File: config.mk
export PLATFORM = asap7
export DESIGN_NAME = io_rail_switch_seq
export DESIGN_NICKNAME = d
export VERILOG_FILES = /design/src/rtl/io_rail_seq_pkg.sv /design/src/rtl/io_ack_sync.sv /design/src/rtl/io_rail_switch_seq.sv
export SDC_FILE = /design/constraint.sdc
export NUM_CORES = 1
export LEC_CHECK = 0
export BUFFER_PORTS_ARGS = -buffer_cell BUFx2_ASAP7_75t_R
export CAP_MARGIN = 20
export CORE_UTILIZATION = 55
export CORNER = BC
export DETAILED_ROUTE_END_ITERATION = 8
export PLACE_DENSITY = 0.86
export SLEW_MARGIN = 20
export SYNTH_ARGS = -nofsm -noshare
export SYNTH_HDL_FRONTEND = slang
export SYNTH_SLANG_ARGS = --single-unit
File: constraint.sdc
# times in ps, capacitances in fF
create_clock -name clk -period 250 [get_ports clk]
set_input_delay 25 -clock clk [delete_from_list [all_inputs] [get_ports clk]]
set_output_delay 25 -clock clk [all_outputs]
set_load 3 [all_outputs]
File: src/rtl/io_rail_seq_pkg.sv
// Shared state encoding and parameter helpers for the IO rail switch sequencer.
package io_rail_seq_pkg;

  typedef enum logic [2:0] {
    OFF,
    UP_WAIT,
    UP_GAP,
    ON,
    DN_WAIT,
    DN_GAP,
    FAULT
  } seq_state_t;

  function automatic int idx_width(input int num_rails);
    return (num_rails <= 1) ? 1 : $clog2(num_rails);
  endfunction

  // Sized so the counter can hold the larger of the gap and timeout limits.
  function automatic int cnt_width(input int stagger, input int timeout);
    return $clog2(((stagger > timeout) ? stagger : timeout) + 1);
  endfunction

  function automatic bit params_legal(input int num_rails, input int stagger,
                                      input int timeout, input int sync_stages);
    return (num_rails >= 1) && (num_rails <= 16) && (stagger >= 1) &&
           (sync_stages >= 2) && (timeout > sync_stages);
  endfunction

endpackage

File: src/rtl/io_ack_sync.sv
// Multi-bit flop-chain synchroniser for the asynchronous rail-good acknowledges.
module io_ack_sync #(
  parameter int WIDTH  = 1,
  parameter int STAGES = 2
) (
  input  logic             clk,
  input  logic             rst_n,
  input  logic [WIDTH-1:0] d,
  output logic [WIDTH-1:0] q
);

  logic [STAGES-1:0][WIDTH-1:0] chain;

  always_ff @(posedge clk or negedge rst_n) begin
    if (!rst_n) begin
      chain <= '0;
    end else begin
      chain <= {chain[STAGES-2:0], d};
    end
  end

  assign q = chain[STAGES-1];

endmodule

File: src/rtl/io_rail_switch_seq.sv
// Staggered power-up / power-down sequencer for switchable IO supply rails,
// with per-step acknowledge timeout and a latched fault that shuts all rails off.
module io_rail_switch_seq
  import io_rail_seq_pkg::*;
#(
  parameter int NUM_RAILS   = 4,
  parameter int STAGGER     = 8,
  parameter int TIMEOUT     = 64,
  parameter int SYNC_STAGES = 2,
  localparam int IDXW       = idx_width(NUM_RAILS)
) (
  input  logic                 clk,
  input  logic                 rst_n,
  input  logic                 req_on_i,
  input  logic [NUM_RAILS-1:0] ack_i,
  input  logic                 clr_fault_i,
  output logic [NUM_RAILS-1:0] en_o,
  output logic                 done_on_o,
  output logic                 done_off_o,
  output logic                 busy_o,
  output logic                 fault_o,
  output logic [IDXW-1:0]      fault_idx_o
);

  localparam int CW = cnt_width(STAGGER, TIMEOUT);
  localparam logic [CW-1:0]   TO_LAST  = CW'(TIMEOUT - 1);
  localparam logic [CW-1:0]   GAP_LAST = CW'(STAGGER - 1);
  localparam logic [CW-1:0]   CNT_MAX  = '1;
  localparam logic [IDXW-1:0] IDX_LAST = IDXW'(NUM_RAILS - 1);

  if (!params_legal(NUM_RAILS, STAGGER, TIMEOUT, SYNC_STAGES)) begin : g_bad_params
    $error("io_rail_switch_seq: illegal parameter combination");
  end

  seq_state_t          state;
  logic [IDXW-1:0]     idx;
  logic [CW-1:0]       cnt;
  logic [NUM_RAILS-1:0] ack_s;
  logic [CW-1:0]       cnt_inc;
  logic [IDXW-1:0]     idx_up;
  logic [IDXW-1:0]     idx_dn;

  io_ack_sync #(
    .WIDTH  (NUM_RAILS),
    .STAGES (SYNC_STAGES)
  ) u_ack_sync (
    .clk   (clk),
    .rst_n (rst_n),
    .d     (ack_i),
    .q     (ack_s)
  );

  assign cnt_inc = (cnt == CNT_MAX) ? cnt : cnt + 1'b1;
  assign idx_up  = idx + 1'b1;
  assign idx_dn  = idx - 1'b1;

  // req_on_i is only looked at in OFF, ON and at gap ends, so a request
  // change during a WAIT never disturbs the enable currently being acknowledged.
  always_ff @(posedge clk or negedge rst_n) begin
    if (!rst_n) begin
      state       <= OFF;
      idx         <= '0;
      cnt         <= '0;
      en_o        <= '0;
      done_on_o   <= 1'b0;
      done_off_o  <= 1'b1;
      busy_o      <= 1'b0;
      fault_o     <= 1'b0;
      fault_idx_o <= '0;
    end else begin
      case (state)
        OFF: begin
          if (req_on_i) begin
            idx        <= '0;
            en_o[0]    <= 1'b1;
            cnt        <= '0;
            busy_o     <= 1'b1;
            done_off_o <= 1'b0;
            state      <= UP_WAIT;
          end
        end

        UP_WAIT: begin
          if (ack_s[idx]) begin
            cnt   <= '0;
            state <= UP_GAP;
          end else if (cnt == TO_LAST) begin
            en_o        <= '0;
            fault_o     <= 1'b1;
            fault_idx_o <= idx;
            busy_o      <= 1'b0;
            cnt         <= '0;
            state       <= FAULT;
          end else begin
            cnt <= cnt_inc;
          end
        end

        UP_GAP: begin
          if (cnt == GAP_LAST) begin
            cnt <= '0;
            if (!req_on_i) begin
              en_o[idx] <= 1'b0;
              state     <= DN_WAIT;
            end else if (idx == IDX_LAST) begin
              busy_o    <= 1'b0;
              done_on_o <= 1'b1;
              state     <= ON;
            end else begin
              idx          <= idx_up;
              en_o[idx_up] <= 1'b1;
              state        <= UP_WAIT;
            end
          end else begin
            cnt <= cnt_inc;
          end
        end

        // Loss of ack_s here is a brown-out indication only; state is held.
        ON: begin
          if (!req_on_i) begin
            idx            <= IDX_LAST;
            en_o[IDX_LAST] <= 1'b0;
            cnt            <= '0;
            busy_o         <= 1'b1;
            done_on_o      <= 1'b0;
            state          <= DN_WAIT;
          end
        end

        DN_WAIT: begin
          if (!ack_s[idx]) begin
            cnt   <= '0;
            state <= DN_GAP;
          end else if (cnt == TO_LAST) begin
            en_o        <= '0;
            fault_o     <= 1'b1;
            fault_idx_o <= idx;
            busy_o      <= 1'b0;
            cnt         <= '0;
            state       <= FAULT;
          end else begin
            cnt <= cnt_inc;
          end
        end

        DN_GAP: begin
          if (cnt == GAP_LAST) begin
            cnt <= '0;
            if (req_on_i) begin
              en_o[idx] <= 1'b1;
              state     <= UP_WAIT;
            end else if (idx == '0) begin
              busy_o     <= 1'b0;
              done_off_o <= 1'b1;
              state      <= OFF;
            end else begin
              idx          <= idx_dn;
              en_o[idx_dn] <= 1'b0;
              state        <= DN_WAIT;
            end
          end else begin
            cnt <= cnt_inc;
          end
        end

        FAULT: begin
          if (clr_fault_i && !req_on_i) begin
            fault_o    <= 1'b0;
            done_off_o <= 1'b1;
            idx        <= '0;
            cnt        <= '0;
            state      <= OFF;
          end
        end

        default: begin
          en_o       <= '0;
          idx        <= '0;
          cnt        <= '0;
          busy_o     <= 1'b0;
          done_on_o  <= 1'b0;
          done_off_o <= 1'b1;
          fault_o    <= 1'b0;
          state      <= OFF;
        end
      endcase
    end
  end

endmodule

==> results.md, run 1 <==
Status:
- The run finished with clean final reports.

Critical path:
- Broken down by cell family, the worst path's largest delay share belongs to simple AND/OR/NAND/NOR gates.
- The launching instance or port of the critical path is cnt[0].
- The maximum cell stage delay along the critical path is between 40 and 50 ps.
- STA classifies the critical path startpoint as a flip-flop.
- The maximum fanout count along the critical path is 7.
- In this run the critical register-to-register path is launched from cnt[0].
- Counting stages on the worst path, the most repeated cell is OR4x1_ASAP7_75t_R.
- The critical path capture point is en_o[3].
- The register-to-register setup slack is 8 ps.
- Counting buffers and inverters, the worst setup path is 6 cells deep.
- Walking the worst path, the cells encountered are OR5x1, OR3x2, AO32x1, OR4x1, OR4x1, NAND2x1.
- STA classifies the critical path endpoint as a flip-flop.
- At the worst endpoint, the required time is 275 ps.
- The number of cells on the worst reg-to-reg path is 6.
- The reg-to-reg endpoint is en_o[3].
- The startpoint-to-endpoint class of the critical path is flip-flop to flip-flop.
- On the critical path, the stage with the largest delay is an instance of DFFASRHQNx1_ASAP7_75t_R.
- The buffers plus inverters on the worst setup path is 0.
- For the worst setup path, the data arrival time is around 270 ps.

Cells and area:
- After routing the design area is 39.2 um^2.
- The antenna cell count is 0.
- After the last flow step, the layout net total stands at 332.
- The sequential cells in the finished layout cover a total of 11.4 um^2.
- In the final layout, the multi-input gates occupy ~19 um^2.
- Relative to the synthesized area, the layout overhead comes to 18.5%.
- Leaving out fill and tap cells, the most frequent cells in the layout are BUFx2_ASAP7_75t_R (31), INVx1_ASAP7_75t_R (30), DFFASRHQNx1_ASAP7_75t_R (30), TIEHIx1_ASAP7_75t_R (30), AO21x1_ASAP7_75t_R (25).
- The number of filler cells placed in the layout is 323.
- The most common library cell in the layout ignoring fill and taps is BUFx2_ASAP7_75t_R.
- Of the cells placed in the final design, the portion with a size suffix greater than 1 is 0.345.

Clock tree:
- In this run the number of H-tree levels came out at 2.
- The post-cts repair resize count is 0.
- Clock-pin slew was measured on the worst setup and hold paths at 20 ps.
- Clock latency on the worst-skew pair, taken at its later pin, is 37 ps.
- The tree built by TritonCTS fans out to 30 sinks.
- The cell chosen for the clock root is BUFx2_ASAP7_75t_R.
- The maximum number of buffers from clock root to sink is 2.
- In this run, CTS created clock tree buffers numbering 5.
- The CTS tree is built.

Die:
- From left edge to right edge, the die measures 9.75 um.
- The area of the core is 58.4 um^2.
- The area of the die is 95.1 um^2.
- In this run the core area contains 28 standard-cell rows.
- The height of the die is 9.75 um.
- The initial utilization of the core area, before any placement, comes to 0.566.
- The number of top-level pins is 18.

Power:
- The share of total power dissipated in combinational logic is 0.082.
- The share of total power dissipated in sequential elements is 0.460.
- The internal cell power is 0.224 mW.
- For this design the ratio of total power to cell area is 7700 mW/mm^2.
- The switching power as a share of total power is 0.258.
- The analysis attributes to net switching a power of 0.0777 mW.
- The analysis attributes to cell leakage a power of 25.2 nW.
- The worst supply voltage drop on vdd is 2.15 mV.
- Of the total power, the clock network draws 0.459.

Timing:
- The final count of pins violating max slew came to 0.
- The final period utilization is 0.970.
- Setup repair after global routing left no endpoint under its margin.
- The upper clock frequency limit is 4130 MHz.
- At the pin with the least slew margin, the transition time is 100 ps.
- For the finished layout, the period the worst path requires is 242 ps.
- The setup skew after layout is between 2 and 3 ps.
- Setup violations remaining at the end of the flow were counted as 0.
- Setup total negative slack on the finished layout was measured at 0 ps.
- Across all setup checks in the final design, the least slack found is about 7.6 ps.
- The remaining max-slew budget at the tightest pin is 0.687.
- The number of hold violations in the final report came to 0.

Drt:
- The first detailed-routing pass ran for 4 iterations.
- For this block, the initial DRC count from the detailed router was approximately 100.
- Summing over every cut layer, the via total after detailed routing is 2658.
- The remaining antenna violation count after routing is 0.
- The per-cell routed wire length is 1.71 um.
- In the routed design, unresolved DRC markers number 0.
- The overall routed net length is 651 um.
- Dividing the detail-routed via count by the number of cells gives 6.98.

Yosys:
- The portion of the post-synthesis area used by sequential elements is 0.344.
- For this run, the number of Yosys warnings is 1.
- The synthesized area is 33.1 um^2.
- The biggest area contributor in the post-synthesis netlist is DFFASRHQNx1_ASAP7_75t_R.
- The synthesized instance count is 259.
- The number of distinct library cells after synthesis is 36.
- After synthesis the netlist holds a flip-flop and latch count of 30.
- Of the post-synthesis cell area, the dominant cell type holds 0.344.
- Sorting the synthesized cells by area gives the leading types as DFFASRHQNx1_ASAP7_75t_R (34%), OA21x2_ASAP7_75t_R (6.8%), AO21x1_ASAP7_75t_R (6.6%).
- After synthesis, the mean cell area works out to 0.128 um^2.

Global routing:
- Across every metal layer, demand over resource in global routing totals 0.0858.
- The first global-routing pass estimated 1080 um of wire.
- The total global routing overflow is 0.
- The largest net degree at the start of global routing is 31.
- The via count of the first global-routing pass came to 2419.

Place:
- The worst slack at placement is around 12 ps.
- The final weighted congestion in routability-driven placement is 0.577.
- The post-detailed-placement half-perimeter wirelength is 491 um.
- The placed instances occupy a cell area of 37.7 um^2.
- The count of input and output buffers is 17.

Worst hold path:
- The worst min-delay path category is input port to async pin.

Job:
- The number of max-cap violations is 0.
-- logic make-up after synthesis --
kind of cell	share of synthesized area
AND/OR/NAND/NOR	0.243
XOR/XNOR	0.0243
buffers and inverters	0.0750
flip-flops	0.344
AO/OA/AOI/OAI	0.312
other	0.00132
-- flip-flops by register name, summed over array words and instances (netlist names) --
signal and flops:
idx 2, done_on_o 1, done_off_o 1, fault_o 1
en_o 4, state 3, cnt 7, busy_o 1
fault_idx_o 2, u_ack_sync.chain 4, u_ack_sync.q 4
-- cells in the mapped netlist, drive strengths merged --
cell type,instances
OR4,7
AOI211,2
AO221,4
AO22,2
XNOR2,3
BUF,15
OR2,5
OAI22,2
AND3,7
AOI221,1
AOI21,8
AO211,2
DFFASRHQN,30
AND5,1
AO21,25
OA21,22
AOI22,1
NAND2,23
AND2,16
OA22,2
AO32,9
XOR2,2
OR5,1
TIEHI,1
AND4,6
INV,30
NAND3,1
OA211,6
NOR3,1
OR3,8
NOR2,11
OAI21,5
-- layer usage --
| metal | vias to the layer above | wire [um] | track usage |
|---|---|---|---|
| M1 | 1015 | - | - |
| M2 | 1465 | 227 | 0.181 |
| M3 | 163 | 357 | 0.190 |
| M4 | 15 | 56 | 0.0236 |
| M5 | 0 | 11 | 0.0185 |
| M6 | 0 | 0 | 0 |
| M7 | - | 0 | 0 |
-- stage by stage --
stage,power [mW],util,hold WS [ps],cells
floorplan,0.157,-,-0.792,288
global placement,0.164,0.647,26.1,365
detailed placement,0.165,0.647,26.1,365
CTS,0.303,0.671,2.33,381
global route,0.309,0.671,0.203,381
finish,0.302,0.671,0.983,381
-- timing repair --
action | 4_1_cts | 5_1_grt
endpoints found under the hold margin | 4 | 0
setup buffers | 0 | 0
hold buffers | 8 | 0
-- area by class of cell --
type | count | area share
inverters | 30 | 0.0335
repair buffers | 44 | 0.0904
clock buffers | 8 | 0.0216
flip-flops and latches | 30 | 0.290
multi-input cells | 183 | 0.489
well taps | 56 | 0.0417
tie cells | 30 | 0.0335
-- worst min path at each step --
stage | from | end | cells past startpoint
2_1_floorplan | rst_n | done_off_o | 0
3_3_place_gp | ack_i[2] | u_ack_sync.chain[2] | 1
3_5_place_dp | ack_i[2] | u_ack_sync.chain[2] | 1
4_1_cts | rst_n | cnt[0] | 1
5_1_grt | rst_n | cnt[0] | 1
6_report | rst_n | cnt[0] | 1
-- power by group through the flow --
stage	registers, mW	logic (mW)	clock network [mW]
finish	0.139	0.0246	0.138
global route	0.139	0.0258	0.144
floorplan	0.143	0.0147	0
detailed placement	0.143	0.0217	0
CTS	0.139	0.0244	0.140
global placement	0.143	0.0216	0
Note: power is estimated with default switching activity, not from simulation.
==> run 2, diff against run 1 <==
- ABC_AREA: not set -> 1
- CORE_UTILIZATION: 55 -> 50
- PLACE_DENSITY: 0.86 -> 0.8
==> run 2 against run 1 <==
  * Power rose to 4.6 times the previous value
  * Wire length rose by 2.2%
  * Hold slack improved by 5.9 ps
  * Combinational power rose to 41 times the previous value
  * Clock skew rose by 0.58 ps
==> results.md, run 2 <==
Critical path:
- The reg-to-reg endpoint is state[0].
- The type of destination of the critical path is a flip-flop.
- The critical path is of the flip-flop to flip-flop type.
- The register-to-register setup slack is 21 ps (+14 ps).
- The endpoint arrival time on the critical path is 253 ps (-14 ps).
- The number of cells on the worst reg-to-reg path is 9 (+3).
- The beginning of the worst register-to-register path is state[2].
- The maximum fanout count along the critical path is 11 (+4).
- The required time reported for the critical path endpoint was 275 ps (about the same).
- STA classifies the critical path startpoint as a flip-flop.

Yosys:
- Sorting the synthesized cells by how often they occur yields NAND2x1_ASAP7_75t_R (50), INVx1_ASAP7_75t_R (45), NOR2x1_ASAP7_75t_R (34), OAI21x1_ASAP7_75t_R (31), DFFASRHQNx1_ASAP7_75t_R (30).
- The synthesized instance count was 305 (+18%).
- The average footprint of a synthesized cell was 0.126 um^2 (-0.96%).
- The primary flip-flop cell chosen by synthesis mapping is DFFASRHQNx1_ASAP7_75t_R.
- The flip-flop and latch count after synthesis is 30 (unchanged).
- The count of yosys warnings during synthesis is 1 (unchanged).
- The number of distinct library cells after synthesis came to 31 (-14%).
- The portion of the post-synthesis area used by sequential elements is 0.295 (-0.0491).
- The proportion of netlist area held by the largest area contributor came to 0.295 (-0.0491).
- The library cell occupying the most area in the post-synthesis netlist is DFFASRHQNx1_ASAP7_75t_R.
- The most used standard cell by instance count after synthesis is NAND2x1_ASAP7_75t_R.
- The share of synthesized flip-flops with an asynchronous set or reset came to 1.00 (unchanged).
- The synthesized area was 38.6 um^2 (+17%).
- In the post-synthesis netlist, the biggest area contributors are DFFASRHQNx1_ASAP7_75t_R (30%), NAND2x1_ASAP7_75t_R (11%), OAI21x1_ASAP7_75t_R (9.4%).

Status:
- The run finished with clean final reports.

Cells and area:
- In the layout the commonest cells are NAND2x1_ASAP7_75t_R (50), INVx1_ASAP7_75t_R (45), NOR2x1_ASAP7_75t_R (34).
- The number of non-filler instances in the completed layout came to 431 (+13%).
- The number of flip-flops under the largest register name is 7 (unchanged).
- Compared with the post-synthesis result, the final layout area differs by 13.5%.
- The share of post-route cells with drive strength above 1 was 0.243 (-0.102).
- The number of nets in the finished design is 374 (+13%).
- The register with the most flip-flops in the final layout is cnt.
- The number of filler cells placed in the layout was 422 (+31%).
- The antenna cell count is 0 (unchanged).
- Leaving out fill and tap cells, the most frequent cell in the layout is NAND2x1_ASAP7_75t_R.
- The final non-filler cell area is 43.7 um^2 (+12%).
- The final core utilization is 0.579 (-0.0924).

Timing:
- The remaining max-slew budget at the tightest pin is 0.656 (-0.0312).
- Setup repair after global routing left no endpoint under its margin.
- The number of hold violations in the final report is 0 (unchanged).
- The worst setup margin is 21.5 ps (+13.9 ps).
- The final count of pins violating max slew is 0 (unchanged).
- The count of endpoints failing setup in the final report is 0 (unchanged).
- The post-layout minimum cycle time is 229 ps (-13.9 ps).
- The upper clock frequency limit is 4380 MHz (+6.1%).
- The transition time at the pin with the least slew margin is 110 ps (+9.99 ps).
- The final period utilization came to 0.914 (-0.0556).
- The aggregate negative setup slack is 0 ps (unchanged).
- The setup skew after layout is 3.56 ps (+0.577 ps).

Clock tree:
- The total clock sinks is 30 (unchanged).
- The insertion delay to the later sink of the worst-skew pair is 38 ps (about the same).
- The clock-pin slew of the registers on the worst-case setup and hold paths is 24 ps (+4 ps).
- The number of post-CTS setup repair buffers is 0 (unchanged).
- The number of H-tree branching levels was 2 (unchanged).
- The tree is rooted in a BUFx2_ASAP7_75t_R.
- The maximum number of buffers from clock root to sink came to 2 (unchanged).
- TritonCTS built the clock tree.
- The post-cts repair resize count is 0 (unchanged).
- The TritonCTS buffer count came to 5 (unchanged).

Place:
- The final weighted congestion in routability-driven placement was 0.624 (+8.2%).
- The area of placed instances was 42.2 um^2 (+12%).
- The count of input and output buffers was 17 (unchanged).
- The worst slack at placement came to 24.5 ps (+12.4 ps).
- The post-detailed-placement half-perimeter wirelength is 539 um (+9.9%).
- The cell count after placement is 414 (+13%).

Power:
- The power per unit of standard cell area was 31600 mW/mm^2 (+310%).
- The leakage power is 23.4 nW (-7.2%).
- The worst supply voltage drop on vdd came to 6.99 mV (+220%).

Worst hold path:
- The worst hold path terminates at u_ack_sync.chain[0].
- The worst min-delay path category is input port to flip-flop.
- The number of instances on the worst hold path is 3.
- The startpoint identified for the worst hold timing path is ack_i[0].

Drt:
- The total number of vias came to 2581 (-2.9%).
- The first-pass iteration count of the detailed router is 4 (unchanged).
- The remaining antenna violation count after routing is 0 (unchanged).
- The detailed-route DRC error count is 0 (unchanged).
- The number of vias per cell is 5.99 (-14%).
- The number of violations reported at the end of detailed-routing iteration 0 came to 52 (-49%).
- The per-cell routed wire length came to 1.54 um (-9.7%).
- The overall routed net length is 665 um (+2.2%).

Global routing:
- The largest net degree at the start of global routing was 31 (unchanged).
- The overall fraction of global-route tracks in use is 0.0769 (-0.00889).
- The wire length of the first global-routing pass is 1130 um (+4.8%).
- The via count of the first global-routing pass came to 2441 (+0.91%).
- The total global routing overflow came to 0 (unchanged).

Die:
- The width of the chip is 10.8 um (+11%).
- The number of top-level pins was 18 (unchanged).
- The total number of placement rows is 32 (+14%).
- The area of the core came to 75.6 um^2 (+29%).
- The area of the die is 116 um^2 (+22%).
- The height of the die is 10.8 um (+11%).
- The effective utilization at floorplan is 0.510 (-0.0562).

Job:
- The number of max-cap violations is 0 (unchanged).
-- run 2: cell families after synthesis --
logic type | synth area share
and+or+nand+nor | 0.375
AOI/OAI and AO/OA | 0.204
buffers and inverters | 0.104
DFF | 0.295
xor gates and xnor gates | 0.0208
other | 0.00113
-- run 2: where the power goes --
part	switching [mW]	internal [mW]	total [mW]
sequential	0.0345	0.192	0.227
combinational	0.669	0.343	1.01
clock	0.0691	0.0743	0.143
total	0.773	0.610	1.38
-- run 2: per-layer routing --
layer	GRT usage	up-vias	routed length, um	share of wire
M1	-	1045	-	-
M2	0.174	1402	260	0.39
M3	0.164	115	341	0.51
M4	0.0182	19	50	0.075
M5	0.0167	0	13	0.020
M6	0	0	0	0
M7	0	-	0	0
-- run 2: layout make-up --
class                           instances  area, um^2  area share
Clock buffer                            7       0.773      0.0177
Clock inverter                          1      0.0875     0.00200
Inverter                               55        2.77      0.0633
Multi-Input combinational cell        212        23.1       0.529
Sequential cell                        30        11.4       0.260
Tap cell                               64        1.87      0.0427
Tie cell                               30        1.31      0.0300
Timing Repair Buffer                   32        2.42      0.0553
-- run 2: worst max-delay path by stage --
stage / endpoint / cells after the start / startpoint / slack (ps)
2_1_floorplan: en_o[2] / 10 / state[0] / 46
3_3_place_gp: en_o[2] / 9 / idx[0] / 29
3_5_place_dp: en_o[2] / 9 / idx[0] / 25
4_1_cts: en_o[2] / 9 / idx[0] / 23
5_1_grt: en_o[2] / 9 / idx[0] / 12
6_report: state[0] / 9 / state[2] / 21
-- run 2: through the flow --
| stage | power, mW | hold slack [ps] |
|---|---|---|
| 6_report | 1.38 | 6.88 |
| 3_5_place_dp | 1.24 | 26.1 |
| 3_3_place_gp | 1.23 | 26.0 |
| 5_1_grt | 1.44 | 5.88 |
| 4_1_cts | 1.39 | 1.88 |
| 2_1_floorplan | 1.17 | -0.792 |
-- run 2: critical path, cell delays in order (launching register included) --
cell                     delay [ps]
DFFASRHQNx1_ASAP7_75t_R          41
BUFx3_ASAP7_75t_R                25
INVx8_ASAP7_75t_R                12
NAND2x2_ASAP7_75t_R              12
NOR2x2_ASAP7_75t_R               13
OAI21x1_ASAP7_75t_R              19
NAND3x2_ASAP7_75t_R              24
NOR2x2_ASAP7_75t_R               27
AO21x1_ASAP7_75t_R               24
NAND2x1_ASAP7_75t_R               8
-- run 2: timing repair --
item / in CTS / in global routing
hold endpoints to repair: 4 / 1
setup endpoints to repair: 0 / 0
hold buffers: 8 / 1
==> run 3, diff against run 2 <==
--- a/config.mk
+++ b/config.mk
@@ -10,6 +10,9 @@
 export CAP_MARGIN = 20
-export CORE_UTILIZATION = 50
+export CELL_PAD_IN_SITES_DETAIL_PLACEMENT = 1
+export CELL_PAD_IN_SITES_GLOBAL_PLACEMENT = 1
+export CORE_UTILIZATION = 49
 export CORNER = BC
+export CTS_CLUSTER_DIAMETER = 30
 export DETAILED_ROUTE_END_ITERATION = 8
-export PLACE_DENSITY = 0.8
+export PLACE_DENSITY = 0.92
 export SLEW_MARGIN = 20
==> constraint.sdc (replaced) <==
# times in ps, capacitances in fF
create_clock -name clk -period 250 [get_ports clk]
set_input_delay 50 -clock clk [delete_from_list [all_inputs] [get_ports clk]]
set_output_delay 50 -clock clk [all_outputs]
set_load 3 [all_outputs]
==> run 3 against run 2 <==
  * First-iteration DRC count grew 5.8%
  * Combinational power is essentially flat
  * Cell area shrank 1.9%
  * Setup slack lost 1.1 ps
  * Die area grew 1.7%
  * Clock skew shrank 0.30 ps
  * Count of clock-buffer cells in the layout shrank 1
  * Sequential power is essentially flat
  * Maximum frequency shrank 0.47%
  * Clock power shrank 17%
  * Wire length grew 13%
  * Largest power group unchanged
==> results.md, run 3 (synthesis results as in run 2) <==
Timing:
- The number of hold violations in the final report is 0 (unchanged).
- The count of endpoints failing setup in the final report came to 0 (unchanged).
- The final period utilization is 0.918 (+0.00430).
- The upper clock frequency limit came to 4360 MHz (-0.47%).
- Setup repair after global routing left no endpoint under its margin.
- The final count of pins violating max slew is 0 (unchanged).
- The aggregate negative setup slack is 0 ps (unchanged).
- The smallest hold slack is 7.91 ps (+1.04 ps).
- The post-layout minimum cycle time is 230 ps (+1.07 ps).
- The setup skew after layout came to 3.27 ps (-0.295 ps).
- The remaining max-slew budget at the tightest pin came to 0.658 (+0.00199).
- The worst setup margin is 20.4 ps (-1.07 ps).
- The transition time at the pin with the least slew margin is 109 ps (-0.635 ps).

Critical path:
- Counting stages on the worst path, the most repeated cell is NAND2x2_ASAP7_75t_R.
- The beginning of the worst register-to-register path is idx[0].
- The slowest stage cell on the critical path is DFFASRHQNx1_ASAP7_75t_R.
- The worst setup path is captured at a flip-flop.
- The maximum fanout count along the critical path is 7 (-4).
- The required time reported for the critical path endpoint is 276 ps (+2 ps).
- The maximum cell stage delay along the critical path is 72 ps (+31 ps).
- The gate family responsible for the most delay along the worst path is simple AND/OR/NAND/NOR gates.
- Traced cell by cell, the critical path runs through INVx4, NOR2x1, OAI21x1, NAND2x2, NAND2x2, NAND2x2, NOR2x1, NAND3x1, NAND2x2.
- The worst register-to-register path ends at en_o[3].
- The critical path is of the flip-flop to flip-flop type.
- The buffers plus inverters on the worst setup path is 1 (-1).
- The worst setup path is launched from a flip-flop.
- The endpoint arrival time on the critical path is 256 ps (+3 ps).
- The register-to-register setup slack is 20 ps (about the same).
- The number of cells on the worst reg-to-reg path is 9 (unchanged).

Clock tree:
- The TritonCTS buffer count is 5 (unchanged).
- The CTS tree is built.
- The total clock sinks came to 30 (unchanged).
- The number of H-tree branching levels came to 2 (unchanged).
- The insertion delay to the later sink of the worst-skew pair is 39 ps (about the same).
- The clock-pin slew of the registers on the worst-case setup and hold paths is 23 ps (about the same).
- The tree is rooted in a BUFx2_ASAP7_75t_R.
- The maximum number of buffers from clock root to sink is 2 (unchanged).
- The number of buffers inserted for hold repair after clock tree synthesis is 0 (-8).
- The number of post-CTS setup repair buffers was 0 (unchanged).
- The post-cts repair resize count is 0 (unchanged).

Global routing:
- The via count of the first global-routing pass came to 2538 (+4.0%).
- The overall fraction of global-route tracks in use is 0.0826 (+0.00566).
- The largest net degree at the start of global routing is 31 (unchanged).
- The wire length of the first global-routing pass is 1270 um (+13%).
- The total global routing overflow is 0 (unchanged).

Power:
- The worst supply voltage drop on vdd is 6.20 mV (-11%).
- The leakage power was 22.9 nW (-2.2%).
- The power per unit of standard cell area is 31600 mW/mm^2 (+0.11%).

Drt:
- The detailed-route DRC error count is 0 (unchanged).
- The per-cell routed wire length was 1.78 um (+15%).
- The total number of vias came to 2661 (+3.1%).
- The overall routed net length was 752 um (+13%).
- The first-pass iteration count of the detailed router is 4 (unchanged).
- The number of vias per cell is 6.31 (+5.3%).
- The remaining antenna violation count after routing is 0 (unchanged).
- The number of violations reported at the end of detailed-routing iteration 0 was 55 (+5.8%).

Place:
- The worst slack at placement is 25.2 ps (+0.690 ps).
- The count of input and output buffers is 17 (unchanged).
- The area of placed instances came to 42.2 um^2 (unchanged).
- The final weighted congestion in routability-driven placement is 0.567 (-9.2%).
- The post-detailed-placement half-perimeter wirelength is 615 um (+14%).

Die:
- The total number of placement rows came to 32 (unchanged).
- The effective utilization at floorplan was 0.507 (-0.00313).
- The area of the core came to 76.0 um^2 (+0.62%).
- The area of the die is 118 um^2 (+1.7%).
- The height of the die was 10.9 um (+0.83%).
- The number of top-level pins is 18 (unchanged).
- The width of the chip came to 10.9 um (+0.83%).

Cells and area:
- The final core utilization is 0.564 (-0.0145).
- In the layout the commonest cells are NAND2x1_ASAP7_75t_R (50), INVx1_ASAP7_75t_R (45), NOR2x1_ASAP7_75t_R (34).
- The number of flip-flops under the largest register name is 7 (unchanged).
- The number of nets in the finished design was 365 (-2.4%).
- The synthesis-to-finish area growth is 11.3%.
- The most common library cell in the layout ignoring fill and taps is NAND2x1_ASAP7_75t_R.
- The share of post-route cells with drive strength above 1 is 0.223 (-0.0190).
- The antenna cell count was 0 (unchanged).
- The register with the most flip-flops is cnt.
- The final non-filler cell area is 42.9 um^2 (-1.9%).

Job:
- The number of max-cap violations is 0 (unchanged).

Status:
- The flow ran to the end, and the final reports show no timing, DRC or antenna violations.

Worst hold path:
- The number of instances on the worst hold path is 1 (-2).
- The tightest min-delay check is of the input port to flip-flop type.
- For hold timing, the worst endpoint is u_ack_sync.chain[1].
- The hold path startpoint is ack_i[1].
run 3: cell count changes in the layout (fill, tap and decap cells not counted), sizes merged:
cell,previous run,this run
BUF,39,29
INV,56,57
run 3: final cells by class:
type                    count  area, um^2
fillers                   599        33.1
multi-input cells         212        23.1
flip-flops and latches     30        11.4
inverters                  55        2.77
well taps                  64        1.87
repair buffers             23        1.76
tie cells                  30        1.31
clock buffers               6       0.539
clock inverters             2       0.146
run 3: layer usage:
metal,up-vias,routed length [um],GRT usage,share of wire
M5,0,16,0.0215,0.021
M6,0,0,0,0
M2,1513,294,0.190,0.39
M3,106,394,0.172,0.52
M1,1026,-,-,-
M4,16,46,0.0164,0.061
M7,-,0,0,0
run 3: worst max path at each step:
stage,startpoint,to,slack [ps],depth (start not counted)
4_1_cts,idx[0],en_o[3],21,9
5_1_grt,idx[0],en_o[3],13,9
2_1_floorplan,state[0],en_o[2],46,10
6_report,idx[0],en_o[3],20,9
3_3_place_gp,idx[0],en_o[3],26,9
3_5_place_dp,idx[0],en_o[1],25,9
run 3: stage by stage:
stage | std cells | total power, mW
after floorplan | 334 | 1.17
after global placement | 414 | 1.23
after detailed placement | 414 | 1.24
after CTS | 422 | 1.36
after global routing | 422 | 1.41
final | 422 | 1.36
run 3: where the power goes:
| group | internal (mW) | total (mW) | switching, mW |
|---|---|---|---|
| logic | 0.336 | 1.01 | 0.674 |
| registers | 0.192 | 0.228 | 0.0358 |
| clock network | 0.0492 | 0.119 | 0.0700 |
| total | 0.577 | 1.36 | 0.780 |
